File: src/rtl/pq_dispatcher_if.sv
// Pop-side bundle between the priority-queue dispatcher and its surroundings:
// enable/tick control, queue head view, pop request and the dispatched-cell stream.
interface pq_dispatcher_if #(
  parameter int TIME_WIDTH     = 24,
  parameter int PAYLOAD_WIDTH  = 8,
  parameter int LATE_CNT_WIDTH = 16
);
  logic                      enable_i;
  logic                      tick_i;
  logic [TIME_WIDTH-1:0]     time_o;
  logic                      head_valid_i;
  logic [TIME_WIDTH-1:0]     head_data_i;
  logic [TIME_WIDTH-1:0]     head_id_i;
  logic [PAYLOAD_WIDTH-1:0]  head_payload_i;
  logic                      pop_o;
  logic                      out_valid_o;
  logic                      out_ready_i;
  logic [TIME_WIDTH-1:0]     out_data_o;
  logic [TIME_WIDTH-1:0]     out_id_o;
  logic [PAYLOAD_WIDTH-1:0]  out_payload_o;
  logic [TIME_WIDTH-1:0]     out_lateness_o;
  logic [LATE_CNT_WIDTH-1:0] late_cnt_o;

  modport slave (
    input  enable_i, tick_i, head_valid_i, head_data_i, head_id_i, head_payload_i, out_ready_i,
    output time_o, pop_o, out_valid_o, out_data_o, out_id_o, out_payload_o, out_lateness_o, late_cnt_o
  );

  modport master (
    output enable_i, tick_i, head_valid_i, head_data_i, head_id_i, head_payload_i, out_ready_i,
    input  time_o, pop_o, out_valid_o, out_data_o, out_id_o, out_payload_o, out_lateness_o, late_cnt_o
  );
endinterface

File: src/rtl/pq_dispatcher.sv
// Pop-side dispatcher: keeps system time, pops the queue head once its deadline
// is reached and presents it with its lateness on a valid/ready stream.
module pq_dispatcher #(
  parameter int TIME_WIDTH     = 24,
  parameter int PAYLOAD_WIDTH  = 8,
  parameter int LATE_THRESH    = 20,
  parameter int LATE_CNT_WIDTH = 16
) (
  input  logic           clk_i,
  input  logic           rst_i,
  pq_dispatcher_if.slave dsp
);

  typedef enum logic [0:0] {
    ST_IDLE = 1'b0,
    ST_OUT  = 1'b1
  } state_t;

  state_t                    r_state;
  state_t                    w_state_nxt;
  logic [TIME_WIDTH-1:0]     r_time;
  logic [TIME_WIDTH-1:0]     w_diff;
  logic                      w_due;
  logic                      w_pop;
  logic                      w_late;
  logic                      r_out_valid;
  logic [TIME_WIDTH-1:0]     r_out_data;
  logic [TIME_WIDTH-1:0]     r_out_id;
  logic [PAYLOAD_WIDTH-1:0]  r_out_payload;
  logic [TIME_WIDTH-1:0]     r_out_lateness;
  logic [LATE_CNT_WIDTH-1:0] r_late_cnt;

  // Serial-number compare: the head is due when time minus deadline is non-negative mod 2^W.
  always_comb begin
    w_diff = r_time - dsp.head_data_i;
    w_due  = dsp.head_valid_i & ~w_diff[TIME_WIDTH-1];
    w_late = (w_diff > TIME_WIDTH'(LATE_THRESH));
  end

  // Next state and the Mealy pop request.
  always_comb begin
    w_state_nxt = r_state;
    w_pop       = 1'b0;
    case (r_state)
      ST_IDLE: begin
        if (dsp.enable_i && w_due && !rst_i) begin
          w_pop       = 1'b1;
          w_state_nxt = ST_OUT;
        end else begin
          w_state_nxt = ST_IDLE;
        end
      end
      ST_OUT: begin
        if (r_out_valid && dsp.out_ready_i) begin
          w_state_nxt = ST_IDLE;
        end else begin
          w_state_nxt = ST_OUT;
        end
      end
      default: begin
        w_state_nxt = ST_IDLE;
      end
    endcase
  end

  // State register.
  always_ff @(posedge clk_i) begin
    if (rst_i) begin
      r_state <= ST_IDLE;
    end else begin
      r_state <= w_state_nxt;
    end
  end

  // System time counter, wrapping modulo 2^TIME_WIDTH.
  always_ff @(posedge clk_i) begin
    if (rst_i) begin
      r_time <= {TIME_WIDTH{1'b0}};
    end else if (dsp.tick_i) begin
      r_time <= r_time + TIME_WIDTH'(1);
    end else begin
      r_time <= r_time;
    end
  end

  // Output cell capture on pop, release on handshake, saturating late counter.
  always_ff @(posedge clk_i) begin
    if (rst_i) begin
      r_out_valid    <= 1'b0;
      r_out_data     <= {TIME_WIDTH{1'b0}};
      r_out_id       <= {TIME_WIDTH{1'b0}};
      r_out_payload  <= {PAYLOAD_WIDTH{1'b0}};
      r_out_lateness <= {TIME_WIDTH{1'b0}};
      r_late_cnt     <= {LATE_CNT_WIDTH{1'b0}};
    end else if (w_pop) begin
      r_out_valid    <= 1'b1;
      r_out_data     <= dsp.head_data_i;
      r_out_id       <= dsp.head_id_i;
      r_out_payload  <= dsp.head_payload_i;
      r_out_lateness <= w_diff;
      if (w_late && (r_late_cnt != {LATE_CNT_WIDTH{1'b1}})) begin
        r_late_cnt <= r_late_cnt + LATE_CNT_WIDTH'(1);
      end else begin
        r_late_cnt <= r_late_cnt;
      end
    end else if (r_out_valid && dsp.out_ready_i) begin
      r_out_valid <= 1'b0;
    end else begin
      r_out_valid <= r_out_valid;
    end
  end

  assign dsp.time_o         = r_time;
  assign dsp.pop_o          = w_pop;
  assign dsp.out_valid_o    = r_out_valid;
  assign dsp.out_data_o     = r_out_data;
  assign dsp.out_id_o       = r_out_id;
  assign dsp.out_payload_o  = r_out_payload;
  assign dsp.out_lateness_o = r_out_lateness;
  assign dsp.late_cnt_o     = r_late_cnt;

endmodule

File: src/flat_wrapper.sv
// flat-port wrapper written by rule: the top's interface ports become plain ports
module pq_dispatcher_flat 
#(
  parameter int TIME_WIDTH     = 24,
  parameter int PAYLOAD_WIDTH  = 8,
  parameter int LATE_THRESH    = 20,
  parameter int LATE_CNT_WIDTH = 16
)
  (clk_i, rst_i, dsp_enable_i, dsp_tick_i, dsp_head_valid_i, dsp_head_data_i, dsp_head_id_i, dsp_head_payload_i, dsp_out_ready_i, dsp_time_o, dsp_pop_o, dsp_out_valid_o, dsp_out_data_o, dsp_out_id_o, dsp_out_payload_o, dsp_out_lateness_o, dsp_late_cnt_o);
  pq_dispatcher_if #(.TIME_WIDTH(TIME_WIDTH), .PAYLOAD_WIDTH(PAYLOAD_WIDTH), .LATE_CNT_WIDTH(LATE_CNT_WIDTH)) dsp_i ();
  input  logic clk_i;
  input  logic rst_i;
  input wire logic [$bits(dsp_i.enable_i)-1:0] dsp_enable_i;
  input wire logic [$bits(dsp_i.tick_i)-1:0] dsp_tick_i;
  input wire logic [$bits(dsp_i.head_valid_i)-1:0] dsp_head_valid_i;
  input wire logic [$bits(dsp_i.head_data_i)-1:0] dsp_head_data_i;
  input wire logic [$bits(dsp_i.head_id_i)-1:0] dsp_head_id_i;
  input wire logic [$bits(dsp_i.head_payload_i)-1:0] dsp_head_payload_i;
  input wire logic [$bits(dsp_i.out_ready_i)-1:0] dsp_out_ready_i;
  output wire logic [$bits(dsp_i.time_o)-1:0] dsp_time_o;
  output wire logic [$bits(dsp_i.pop_o)-1:0] dsp_pop_o;
  output wire logic [$bits(dsp_i.out_valid_o)-1:0] dsp_out_valid_o;
  output wire logic [$bits(dsp_i.out_data_o)-1:0] dsp_out_data_o;
  output wire logic [$bits(dsp_i.out_id_o)-1:0] dsp_out_id_o;
  output wire logic [$bits(dsp_i.out_payload_o)-1:0] dsp_out_payload_o;
  output wire logic [$bits(dsp_i.out_lateness_o)-1:0] dsp_out_lateness_o;
  output wire logic [$bits(dsp_i.late_cnt_o)-1:0] dsp_late_cnt_o;
  assign dsp_i.enable_i = dsp_enable_i;
  assign dsp_i.tick_i = dsp_tick_i;
  assign dsp_i.head_valid_i = dsp_head_valid_i;
  assign dsp_i.head_data_i = dsp_head_data_i;
  assign dsp_i.head_id_i = dsp_head_id_i;
  assign dsp_i.head_payload_i = dsp_head_payload_i;
  assign dsp_i.out_ready_i = dsp_out_ready_i;
  assign dsp_time_o = dsp_i.time_o;
  assign dsp_pop_o = dsp_i.pop_o;
  assign dsp_out_valid_o = dsp_i.out_valid_o;
  assign dsp_out_data_o = dsp_i.out_data_o;
  assign dsp_out_id_o = dsp_i.out_id_o;
  assign dsp_out_payload_o = dsp_i.out_payload_o;
  assign dsp_out_lateness_o = dsp_i.out_lateness_o;
  assign dsp_late_cnt_o = dsp_i.late_cnt_o;
  pq_dispatcher #(.TIME_WIDTH(TIME_WIDTH), .PAYLOAD_WIDTH(PAYLOAD_WIDTH), .LATE_THRESH(LATE_THRESH), .LATE_CNT_WIDTH(LATE_CNT_WIDTH)) u_core (.clk_i(clk_i), .rst_i(rst_i), .dsp(dsp_i));
endmodule
File: config.mk
export PLATFORM = ihp-sg13g2
export DESIGN_NAME = pq_dispatcher_flat
export DESIGN_NICKNAME = d
export VERILOG_FILES = /design/src/rtl/pq_dispatcher_if.sv /design/src/rtl/pq_dispatcher.sv /design/src/flat_wrapper.sv
export SDC_FILE = /design/constraint.sdc
export NUM_CORES = 1
export LEC_CHECK = 0
export BUFFER_PORTS_ARGS = -buffer_cell sg13g2_buf_2
export CAP_MARGIN = 0
export CORE_MARGIN = 20
export CORE_UTILIZATION = 60
export DETAILED_ROUTE_END_ITERATION = 10
export MAX_ROUTING_LAYER = Metal4
export PLACE_DENSITY_LB_ADDON = 0.1
export SYNTH_ARGS = -nofsm -noshare
export SYNTH_HDL_FRONTEND = slang
export SYNTH_SLANG_ARGS = --single-unit
File: constraint.sdc
create_clock -name clk_i -period 4.4 [get_ports clk_i]
set_input_delay 0 -clock clk_i [delete_from_list [all_inputs] [get_ports clk_i]]
set_output_delay 0 -clock clk_i [all_outputs]
set_load 0.1 [all_outputs]
# [Yosys cells after proc, flatten, opt, wreduce, memory -nomap -nowiden]
# Cells that the tools add are included.
[totals] regBits=122 output_inout_bits=122 word_cells=29
[op_classes] n_addsub=3 magnitude_cmp=1 n_eq_ne=1 n_mux=6 bitwise=3 n_reduce_logical=7
[ops] cell="$add A24 B1 Y24 const B" n=1
[ops] cell="$gt A24 B5 Y1 const B" n=1
[ops] cell="$sub A24 B24 Y24" n=1
[ops] cell="$add A16 B1 Y16 const B" n=1
[ops] cell="$ne A16 B16 Y1 const B" n=1
[ops] cell="$mux W1" n=5
[ops] cell="$logic_and A1 B1 Y1" n=4
[ops] cell="$not A1 Y1" n=2
[ops] cell="$pmux W1 S2" n=1
[ops] cell="$reduce_and A2 Y1" n=1
[ops] cell="$reduce_bool A2 Y1" n=1
[ops] cell="$and A1 B1 Y1" n=1
[ops] cell="$logic_not A1 Y1" n=1

# [Longest topological paths before layout]
# Gate-level depths: netlist (run 1).
[logic_depth] ltp_word=8 depth_mapped=18 depth_no_buf=13

# [Worst setup path after synthesis (run 1)]
# No wires, ideal clock.
[synth_timing] path_type="register -> register" start="register u_core.r_time[4] (netlist: u_core.dsp.time_o[4])" end="register u_core.r_out_lateness[9] (netlist: u_core.dsp.out_lateness_o[9])" setup_time_ns=0.126 t_arrival_ns=2.318 path_slack_ns=1.956 path_stages_with_launch=18 synth_period_minus_slack_ns=2.444 path_cell_list="dfrbpq_1 buf_8 nor2b_2 buf_8 nor2_1 a221oi_1 buf_4 a21oi_2 nor3_1 nor4_2 o21ai_1 a21oi_1 buf_2 inv_4 buf_4 buf_2 nand2_1 a21oi_1"
[synth_via] elab_chain_len=7
[synth_rtl] element="from (decl)" line="pq_dispatcher.sv:21" text="logic [TIME_WIDTH-1:0] r_time;"
[synth_rtl] element="from (signal assigned)" line="pq_dispatcher.sv:78" text="r_time <= {TIME_WIDTH{1'b0}};"
[synth_rtl] element="from (signal assigned)" line="pq_dispatcher.sv:80" text="r_time <= r_time + TIME_WIDTH'(1);"
[synth_rtl] element="from (signal assigned)" line="pq_dispatcher.sv:82" text="r_time <= r_time;"
[synth_rtl] element="$sub A24 B24 Y24" line="pq_dispatcher.sv:35" text="w_diff = r_time - dsp.head_data_i;"
[synth_rtl] element="$not A1 Y1" line="pq_dispatcher.sv:36" text="w_due = dsp.head_valid_i & ~w_diff[TIME_WIDTH-1];"
[synth_rtl] element="$and A1 B1 Y1" line="pq_dispatcher.sv:36"
[synth_rtl] element="$logic_and A1 B1 Y1 (2 in series)" line="pq_dispatcher.sv:46" text="if (dsp.enable_i && w_due && !rst_i) begin"
[synth_rtl] element="$mux W1" line="pq_dispatcher.sv:46"
[synth_rtl] element="$mux W1" line="pq_dispatcher.sv:44" text="case (r_state)"
[synth_rtl] element="via dsp_pop_o" line="flat_wrapper.sv:21" text="output wire logic [$bits(dsp_i.pop_o)-1:0] dsp_pop_o;"
[synth_rtl] element="to (signal assigned)" line="pq_dispatcher.sv:93" text="r_out_lateness <= {TIME_WIDTH{1'b0}};"
[synth_rtl] element="to (signal assigned)" line="pq_dispatcher.sv:100" text="r_out_lateness <= w_diff;"
[synth_rtl] element="to (decl)" line="pq_dispatcher.sv:30" text="logic [TIME_WIDTH-1:0] r_out_lateness;"
# The timed path passes the listed nets, and every way through them passes these cells.
# A chain may end at the register's enable or synchronous reset.

# [Final worst setup path (run 1)]
[layout_timing] start="register u_core.r_time[4] (netlist: u_core.dsp.time_o[4])" end="register u_core.r_out_id[1] (netlist: u_core.dsp.out_id_o[1])"
[layout_via] elab_chain_len=7
[layout_rtl] element="$sub A24 B24 Y24" line="pq_dispatcher.sv:35"
[layout_rtl] element="$not A1 Y1" line="pq_dispatcher.sv:36"
[layout_rtl] element="$and A1 B1 Y1" line="pq_dispatcher.sv:36"
[layout_rtl] element="$logic_and A1 B1 Y1 (2 in series)" line="pq_dispatcher.sv:46"
[layout_rtl] element="$mux W1" line="pq_dispatcher.sv:46"
[layout_rtl] element="$mux W1" line="pq_dispatcher.sv:44"
[layout_rtl] element="to (signal assigned)" line="pq_dispatcher.sv:91" text="r_out_id <= {TIME_WIDTH{1'b0}};"
[layout_rtl] element="to (signal assigned)" line="pq_dispatcher.sv:98" text="r_out_id <= dsp.head_id_i;"
[layout_rtl] element="to (decl)" line="pq_dispatcher.sv:28" text="logic [TIME_WIDTH-1:0] r_out_id;"
# No other way between the ends.

==> results by group, run 1 <==
Routing
  – Avg WL per Cell: 26.5 µm
  – DRT Wirelength: 34.8 mm
  – Via/cell ratio: 5.86
  – Vias: 7,702
  – Post-route ant nets: 0
  – TritonRoute pass-1 iters: 5
  – Residual DRC count: 0
  – Iter 0 DRT Violations: 632

Synth
  – Top_reg_cell synth: dfrbpq_1
  – Top-area cell type share of the netlist area: 0.442
  – Yosys warns: 1
  – Post-Synthesis Cells: 907
  – Seq/Total Area, Yosys: 0.442
  – Top-count cell post-synth: nand2_1
  – Top post-synthesis cells by area: dfrbpq_1 (44%), nand2_1 (8.9%), a21oi_1 (7.0%)
  – Post-synthesis cell type count: 38
  – Register bit total from synthesis: 122
  – Syn_area_per_cell: 14.9 µm²
  – Commonest cells post-synth: nand2_1 (166), dfrbpq_1 (122), a21oi_1 (105)
  – Synthesized cell area: 13,500 µm²
  – Largest area contributor in the netlist: dfrbpq_1

Global route
  – Total congestion overflow: 0
  – GRT Overall Usage: 0.177
  – First-pass GRT wire length: 53.2 mm
  – Metal2 usage: 0.338
  – GR peak layer: Metal2
  – Metal4 GRT Util: 0.00608
  – Largest net degree at the start of global routing: 17
  – Metal3 Use GR: 0.184
  – Vias in the first global route: 7,640
  – Initial antenna violation count: 0

Power and ir drop
  – Reg power frac: 0.462
  – Sw power: 0.000626 W
  – Peak supply drop: 5340 µV
  – Switch share: 0.188
  – Lkg Pwr: 386 nW
  – Logic pwr share: 0.076
  – Pwr dens: 183 nW/µm²
  – Clk network pwr share: 0.462
  – Internal: 0.00269 W

STA
  – TNS Setup: 0 ns
  – Skew final: 0.0166 ns
  – Max-fanout violation count: 1
  – Worst rel slew slack: 0.816
  – Setup WS post-layout: 1.22 ns
  – Final Slew Violations: 0
  – Min Tclk post-route: 3.18 ns
  – FMAX: 314 MHz
  – Slew @ Worst Pin: 0.462 ns
  – RSZ-0062 raised after global routing: no
  – Final cycle utilization of the critical path: 0.723
  – Setup Viol. Count Final: 0
  – Hold Fails Final Rpt: 0

Clocking
  – Clk pin slew, worst setup/hold paths: 0.02 ns
  – Clock root cell: buf_8
  – Sink Count: 122
  – Worst-Skew Late Latency: 0.38 ns
  – Post-CTS Setup Bufs: 0
  – Htree depth: 5
  – CTS buffer count: 49
  – CTS max path bufs: 3
  – CTS tree: done

Floorplan
  – Die Ht: 190 µm
  – Die area: 36,200 µm²
  – Initial Util: 0.613
  – TAP cells: 0
  – Core area: 22,100 µm²
  – Die W: 190 µm
  – IO Pins: 184
  – Std-Cell Rows: 39

Job
  – Max cap viols: 0

Final layout
  – Register cell area after layout: 5980 µm²
  – Layout filler cell count: 849
  – Footprint of the multi-input gates: 6580 µm²
  – Share of cells above drive strength 1: 0.187
  – Final net count: 1,372
  – Antenna Cells: 0
  – Layout area overhead: 34.4%

Critical path
  – Max Fanout on Critical Path: 8
  – CP Capture Type: flip-flop
  – R2R setup slack: 1.22 ns
  – CP arrival: 3.43 ns
  – Worst path required time: 4.65 ns
  – CP Class: flip-flop to flip-flop
  – CP startpoint kind: flip-flop

Place
  – Final HPWL DP: 23.3 mm
  – Pre-CTS setup slack: 1.43 ns
  – Routability congestion estimate: 0.727
  – Port Buffers: 183

Run status
  – Failing checks: fanout limit
  – Status: finished, violations left

Min path
  – HP Class: input port to flip-flop
[cells in the final DEF (no fill, tap or decap), types with 37 or more instances in the layout]
cell type      netlist  routed
a21oi_1            105     105
buf_1               30      60
buf_2               21     183
dfrbpq_1           122     122
dlygate4sd3_1        0      60
nand2_1            166     166
nand2b_1            39      39
nor2_1              75      75
nor2b_1             39      39
o21ai_1             37      37
tiehi                1     122
[worst max-delay path, cell delays in order (launching register included)]
cell	delay, ns
dfrbpq_1	0.25
nor2b_2	0.21
nor2_1	0.07
a221oi_1	0.41
a21oi_2	0.24
nor3_1	0.16
nor4_2	0.09
o21ai_1	0.12
nor2b_1	0.05
a21oi_1	0.27
buf_1	0.21
buf_1	0.19
buf_1	0.22
nand2_1	0.09
a21oi_1	0.08
dlygate4sd3_1	0.39
[per-layer routing]
metal | routed length [µm] | share of wire
Metal2 | 18500 | 0.53
Metal3 | 14600 | 0.42
Metal4 | 1670 | 0.048
Metal5 | 0 | 0
[repair_timing]
item,in CTS,in global routing
gates resized for setup,0,0
hold buffers,60,0
hold endpoints to repair,66,0
[power groups by stage]
| stage | Sequential [W] | Combinational (W) | Clock, W |
|---|---|---|---|
| final | 0.00154 | 0.000251 | 0.00154 |
| after global routing | 0.00154 | 0.000268 | 0.00160 |
| after CTS | 0.00153 | 0.000241 | 0.00152 |
| after detailed placement | 0.00155 | 0.000207 | 0 |
| after global placement | 0.00155 | 0.000205 | 0 |
| after floorplan | 0.00160 | 0.0000958 | 0 |
[stage by stage]
step                hold WS (ns)  utilization  cell area [µm²]  cells  total power (W)
floorplan                  0.106            -            14400   1028          0.00170
global placement           0.171        0.710            15700   1199          0.00175
detailed placement         0.174        0.710            15700   1199          0.00175
CTS                        0.159        0.824            18200   1314          0.00329
finish                     0.192        0.824            18200   1314          0.00332
global route               0.159        0.824            18200   1314          0.00340
[registers in the layout, summed over array words and instances (netlist names)]
signal                     cells
u_core.dsp.late_cnt_o         16
u_core.dsp.out_data_o         24
u_core.dsp.out_id_o           24
u_core.dsp.out_lateness_o     24
u_core.dsp.out_payload_o       8
u_core.dsp.out_valid_o         1
u_core.dsp.time_o             24
u_core.r_state                 1
[final timing paths]
check | start | endpoint | depth (start not counted)
hold / removal | dsp_head_payload_i[5] | u_core.dsp.out_payload_o[5] | 4
setup reg to reg | u_core.dsp.time_o[4] | u_core.dsp.out_id_o[1] | 15
setup / recovery | u_core.dsp.time_o[4] | u_core.dsp.out_id_o[1] | 15
hold reg to reg | u_core.dsp.out_lateness_o[9] | u_core.dsp.out_lateness_o[9] | 2
[layout make-up]
class / count / share of cell area
Sequential cell: 122 / 0.329
Tie cell: 122 / 0.0487
Clock buffer: 49 / 0.0827
Timing Repair Buffer: 303 / 0.169
Inverter: 22 / 0.00689
Multi-Input combinational cell: 690 / 0.362
Clock inverter: 6 / 0.00180
[cells by family after synthesis]
kind of cell              count (synthesis)  share of synthesized area
muxes                                    10                     0.0134
xor gates and xnor gates                 53                     0.0569
DFF                                     122                      0.442
and+or+nand+nor                         451                      0.287
buffers and inverters                    94                     0.0710
AOI/OAI and AO/OA                       176                      0.129
other                                     1                   0.000537
(Power assumes the default switching activity.)
==> inputs of run 2 (changes only) <==
CORE_UTILIZATION = 56   (was 60)
clock period = 3 ns   (was 4.4 ns; I/O delays follow)
==> results by group, run 2 (synthesized netlist as in run 1, its figures left out) <==
Power and ir drop
  – Lkg Pwr: 466 nW (+21%)
  – Pwr dens: 266 nW/µm² (+46%)
  – Peak supply drop: 4410 µV (-17%)

Clocking
  – Clock root cell: buf_8
  – Worst-Skew Late Latency: 0.37 ns (about the same)
  – Htree depth: 5 (unchanged)
  – Clk pin slew, worst setup/hold paths: 0.02 ns (about the same)
  – CTS max path bufs: 3 (unchanged)
  – Sink Count: 122 (unchanged)
  – CTS tree: done
  – CTS buffer count: 49 (unchanged)

Place
  – Port Buffers: 183 (unchanged)
  – Final HPWL DP: 23.2 mm (-0.31%)
  – Routability congestion estimate: 0.760 (+4.4%)
  – Placed insts: 1,202 (+0.25%)

Critical path
  – CP Capture Type: flip-flop
  – CP arrival: 2.96 ns (-0.47 ns)
  – Max Fanout on Critical Path: 7 (-1)
  – CP Class: flip-flop to flip-flop
  – CP startpoint kind: flip-flop
  – Worst path required time: 3.24 ns (-1.41 ns)
  – R2r worst-path depth: 12 (-3)

Floorplan
  – TAP cells: 0 (unchanged)
  – Std-Cell Rows: 40 (+2.6%)
  – Die W: 195 µm (+2.8%)
  – Die area: 38,200 µm² (+5.6%)
  – Core area: 23,400 µm² (+6.2%)
  – IO Pins: 184 (unchanged)
  – Initial Util: 0.577 (-0.0357)
  – Die Ht: 195 µm (+2.8%)

Global route
  – First-pass GRT wire length: 51.9 mm (-2.5%)
  – GRT Overall Usage: 0.162 (-0.0148)
  – Vias in the first global route: 7,407 (-3.0%)
  – Total congestion overflow: 0 (unchanged)
  – Initial antenna violation count: 0 (unchanged)
  – Largest net degree at the start of global routing: 17 (unchanged)

Final layout
  – Most frequent cells in the layout: buf_2 (185), nand2_1 (166), dfrbpq_1 (122), tiehi (122), a21oi_1 (105)
  – Final net count: 1,377 (+0.36%)
  – Share of cells above drive strength 1: 0.188 (+0.000807)
  – Commonest non-fill, non-tap cell in the layout: buf_2
  – Final instance count without filler cells: 1,319 (+0.38%)
  – Layout filler cell count: 976 (+15%)
  – Layout area overhead: 34.6%
  – Antenna Cells: 0 (unchanged)

STA
  – Skew final: 0.00966 ns (-0.00696 ns)
  – Worst rel slew slack: 0.846 (+0.0302)
  – Final cycle utilization of the critical path: 0.907 (+0.184)
  – Max-fanout violation count: 1 (unchanged)
  – Setup Viol. Count Final: 0 (unchanged)
  – Slew @ Worst Pin: 0.386 ns (-0.0758 ns)
  – RSZ-0062 raised after global routing: no
  – Min Tclk post-route: 2.72 ns (-0.459 ns)
  – TNS Setup: 0 ns (unchanged)
  – FMAX: 367 MHz (+17%)
  – Final Slew Violations: 0 (unchanged)
  – Hold Fails Final Rpt: 0 (unchanged)

Routing
  – Avg WL per Cell: 25.5 µm (-3.8%)
  – Post-route ant nets: 0 (unchanged)
  – Residual DRC count: 0 (unchanged)
  – DRT Wirelength: 33.6 mm (-3.4%)
  – Iter 0 DRT Violations: 480 (-24%)
  – Via/cell ratio: 5.64 (-3.8%)
  – Vias: 7,434 (-3.5%)
  – TritonRoute pass-1 iters: 4 (-1)

Min path
  – Worst Hold Depth: 7 (+3)
  – HP Class: input port to flip-flop

Job
  – Max cap viols: 0 (unchanged)

Run status
  – Failing checks: fanout limit
  – Status: finished, violations left
run 2: cell count changes in the layout (fill, tap and decap cells not counted), sizes merged:
| cell | before | now |
|---|---|---|
| buf | 292 | 298 |
| dlygate4sd3 | 60 | 59 |
run 2: power breakdown:
part / internal [W] / total (W) / switching, W
sequential: 0.00224 / 0.00225 / 0.0000116
combinational: 0.000130 / 0.000367 / 0.000237
clock: 0.00158 / 0.00223 / 0.000642
total: 0.00395 / 0.00484 / 0.000891
run 2: layout make-up:
cell class | instances | area [µm²] | area share
inverters | 22 | 125 | 0.00687
multi-input cells | 690 | 6580 | 0.361
repair buffers | 308 | 3110 | 0.171
flip-flops and latches | 122 | 5980 | 0.328
clock buffers | 49 | 1500 | 0.0826
clock inverters | 6 | 32.7 | 0.00179
tie cells | 122 | 885 | 0.0486
run 2: repair_timing:
action                                  CTS  global route
hold endpoints to repair                 74             0
hold buffers                             59             0
setup buffers                             0             3
endpoints found under the setup margin    0            23
gates resized for setup                   0             0
run 2: final timing paths:
check | start | endpoint | slack [ns]
setup / recovery | u_core.dsp.time_o[1] | u_core.dsp.late_cnt_o[6] | 0.28
hold / removal | dsp_head_valid_i | u_core.dsp.out_id_o[4] | 0.15
setup reg to reg | u_core.dsp.time_o[1] | u_core.dsp.late_cnt_o[6] | 0.28
hold reg to reg | u_core.dsp.out_lateness_o[4] | u_core.dsp.out_lateness_o[4] | 0.29
run 2: per-layer routing:
| metal | GRT usage | vias up | part of all wire | routed length, µm |
|---|---|---|---|---|
| Metal1 | - | 3834 | - | - |
| Metal2 | 0.305 | 3410 | 0.54 | 18000 |
| Metal3 | 0.175 | 190 | 0.43 | 14400 |
| Metal4 | 0.00301 | 0 | 0.036 | 1200 |
| Metal5 | - | - | 0 | 0 |
run 2: through the flow:
step	area, µm²	hold slack (ns)	utilization	total power [W]	setup slack, ns
after floorplan	14400	0.106	-	0.00249	0.556
after global placement	15700	0.172	0.669	0.00257	0.380
after detailed placement	15700	0.175	0.669	0.00257	0.249
after CTS	18200	0.131	0.776	0.00483	0.184
after global routing	18200	0.170	0.777	0.00498	0.0280
final	18200	0.145	0.777	0.00484	0.279
run 2: critical path: stages, from the launching register on:
cell and delay [ns]:
dfrbpq_1 0.24, nor2b_2 0.18, a21oi_2 0.07, a221oi_1 0.32, o21ai_1 0.30, a21o_1 0.20, a22oi_1 0.11, and4_1 0.18
nand4_1 0.14, nor4_2 0.38, buf_1 0.21, nor3_1 0.10, mux2_1 0.16
==> inputs of run 3 (changes only) <==
--- a/config.mk
+++ b/config.mk
@@ -9,4 +9,6 @@
 export CAP_MARGIN = 0
+export CELL_PAD_IN_SITES_DETAIL_PLACEMENT = 1
+export CELL_PAD_IN_SITES_GLOBAL_PLACEMENT = 1
 export CORE_MARGIN = 20
-export CORE_UTILIZATION = 56
+export CORE_UTILIZATION = 43
 export DETAILED_ROUTE_END_ITERATION = 10
--- a/constraint.sdc
+++ b/constraint.sdc
@@ -3,2 +3,2 @@
 set_output_delay 0 -clock clk_i [all_outputs]
-set_load 0.1 [all_outputs]
+set_load 0.005 [all_outputs]
==> results by group, run 3 (synthesized netlist as in run 1, its figures left out) <==
Run status
  – Status: finished, violations left
  – Failing checks: fanout limit

Critical path
  – R2r worst-path depth: 14 (+2)
  – Worst path required time: 3.23 ns (about the same)
  – Slowest cell on crit path: a221oi_1
  – Max Fanout on Critical Path: 8 (+1)
  – R2R setup slack: 0.32 ns (+0.04 ns)
  – Critical path capture point: u_core.dsp.out_id_o[14]
  – CP top delay family: compound AO/OA/AOI/OAI gates
  – Worst r2r dst: u_core.dsp.out_id_o[14]
  – CP Capture Type: flip-flop
  – CP startpoint kind: flip-flop
  – Number of cells on the critical path: 14 (+2)
  – Critical path's largest stage delay: 0.35 ns (-0.03 ns)
  – CP Class: flip-flop to flip-flop
  – CP arrival: 2.92 ns (-0.04 ns)
  – CP Buf/Inv Count: 3 (+2)
  – Critical R2R Launch: u_core.dsp.time_o[4]
  – Crit path cell chain: nor2b_2 -> nor3_1 -> a221oi_1 -> a21oi_2 -> nor3_1 -> nor4_2 -> o21ai_1 -> nor2b_1 -> a21oi_1 -> buf_1 -> buf_2 -> buf_1 -> nand2_1 -> a21oi_1
  – Critical Path Start: u_core.dsp.time_o[4]

Clocking
  – Htree depth: 5 (unchanged)
  – CTS buffer count: 49 (unchanged)
  – CTS tree: done
  – Cts repair resizes: 0 (unchanged)
  – Clk pin slew, worst setup/hold paths: 0.03 ns (about the same)
  – Clock root cell: buf_8
  – CTS max path bufs: 3 (unchanged)
  – Worst-Skew Late Latency: 0.37 ns (about the same)
  – Sink Count: 122 (unchanged)

Final layout
  – Final core utilization: 0.591 (-0.186)
  – Final net count: 1,375 (-0.15%)
  – Final instance count without filler cells: 1,317 (-0.15%)
  – Most frequent cells in the layout: buf_2 (184), nand2_1 (166), dfrbpq_1 (122), tiehi (122), a21oi_1 (105)
  – Share of cells above drive strength 1: 0.188 (-0.000474)
  – Layout area overhead: 34.5% (about the same)
  – Antenna Cells: 0 (unchanged)
  – Commonest non-fill, non-tap cell in the layout: buf_2

Floorplan
  – Die W: 217 µm (+11%)
  – IO Pins: 184 (unchanged)
  – Die Ht: 217 µm (+11%)
  – TAP cells: 0 (unchanged)
  – Initial Util: 0.439 (-0.138)
  – Core area: 30,800 µm² (+31%)
  – Std-Cell Rows: 46 (+15%)
  – Die area: 47,200 µm² (+24%)

Global route
  – Initial antenna violation count: 0 (unchanged)
  – Largest net degree at the start of global routing: 17 (unchanged)
  – First-pass GRT wire length: 56.5 mm (+9.0%)
  – Vias in the first global route: 7,902 (+6.7%)
  – GRT Overall Usage: 0.142 (-0.0202)
  – Total congestion overflow: 0 (unchanged)

Routing
  – Post-route ant nets: 0 (unchanged)
  – Iter 0 DRT Violations: 350 (-27%)
  – Residual DRC count: 0 (unchanged)
  – Avg WL per Cell: 27.7 µm (+8.9%)
  – Via/cell ratio: 5.57 (-1.1%)
  – Vias: 7,338 (-1.3%)
  – DRT Wirelength: 36.5 mm (+8.7%)
  – TritonRoute pass-1 iters: 4 (unchanged)

Place
  – Port Buffers: 183 (unchanged)
  – Pre-CTS setup slack: 0.220 ns (-0.0291 ns)
  – Final HPWL DP: 26.4 mm (+13%)
  – Routability congestion estimate: 0.709 (-6.7%)
  – Placed insts: 1,199 (-0.25%)

Min path
  – HP Class: input port to flip-flop
  – Hold Startpoint: dsp_head_payload_i[5]

STA
  – Final cycle utilization of the critical path: 0.895 (-0.0124)
  – Hold Fails Final Rpt: 0 (unchanged)
  – Min Tclk post-route: 2.68 ns (-0.0372 ns)
  – Skew final: 0.0117 ns (+0.00200 ns)
  – Final Slew Violations: 0 (unchanged)
  – FMAX: 373 MHz (+1.4%)
  – Slew @ Worst Pin: 0.420 ns (+0.0338 ns)
  – Worst rel slew slack: 0.833 (-0.0135)
  – Max-fanout violation count: 1 (unchanged)
  – Setup WS post-layout: 0.316 ns (+0.0372 ns)
  – Setup Viol. Count Final: 0 (unchanged)

Job
  – Max cap viols: 0 (unchanged)

Power and ir drop
  – Pwr dens: 263 nW/µm² (-1.1%)
  – Lkg Pwr: 783 nW (+68%)
  – Peak supply drop: 13,300 µV (+200%)
## run 3: cell types whose count changed in the layout (fill, tap and decap cells not counted), sizes merged
cell / previous run / this run
buf: 298 / 296
## run 3: metrics by stage
step	hold WS, ns	power, W	instance area, µm²	setup TNS [ns]
detailed placement	0.164	0.00249	15700	0
CTS	0.133	0.00478	18200	0
floorplan	0.106	0.00240	14400	0
global placement	0.167	0.00249	15700	0
global route	0.159	0.00492	18200	-0.0472
finish	0.181	0.00479	18200	0
## run 3: routing by layer
metal | GRT usage | wire length [µm]
Metal3 | 0.156 | 15800
Metal5 | - | 0
Metal2 | 0.266 | 20300
Metal4 | 0 | 405
## run 3: power breakdown
group / total, W / internal [W] / switching (W)
sequential: 0.00225 / 0.00224 / 0.0000113
clock: 0.00226 / 0.00158 / 0.000671
combinational: 0.000280 / 0.000129 / 0.000151
total: 0.00479 / 0.00395 / 0.000833
## run 3: cell type report
type | instances | area, µm²
multi-input cells | 690 | 6580
clock buffers | 49 | 1500
tie cells | 122 | 885
flip-flops and latches | 122 | 5980
repair buffers | 306 | 3090
fillers | 2083 | 12600
inverters | 22 | 125
clock inverters | 6 | 32.7
## run 3: what timing repair did
item                                   CTS  global route
setup buffers                            0             4
hold buffers                            59             0
endpoints found under the hold margin   66             0
setup endpoints to repair                0            57
## run 3: worst min path at each step
| stage | cells after the start | slack [ns] | endpoint |
|---|---|---|---|
| floorplan | 2 | 0.11 | u_core.dsp.out_data_o[0] |
| global placement | 2 | 0.17 | u_core.dsp.out_payload_o[1] |
| detailed placement | 2 | 0.16 | u_core.dsp.out_payload_o[1] |
| CTS | 3 | 0.13 | u_core.dsp.out_payload_o[1] |
| global route | 4 | 0.16 | u_core.dsp.out_payload_o[2] |
| finish | 4 | 0.18 | u_core.dsp.out_payload_o[5] |
## run 3: worst reg2reg max path: stages, from the launching register on
cell and delay [ns]:
dfrbpq_1 0.25, nor2b_2 0.20, nor3_1 0.07, a221oi_1 0.35, a21oi_2 0.24, nor3_1 0.17, nor4_2 0.09, o21ai_1 0.13
nor2b_1 0.06, a21oi_1 0.18, buf_1 0.23, buf_2 0.17, buf_1 0.19, nand2_1 0.10, a21oi_1 0.11
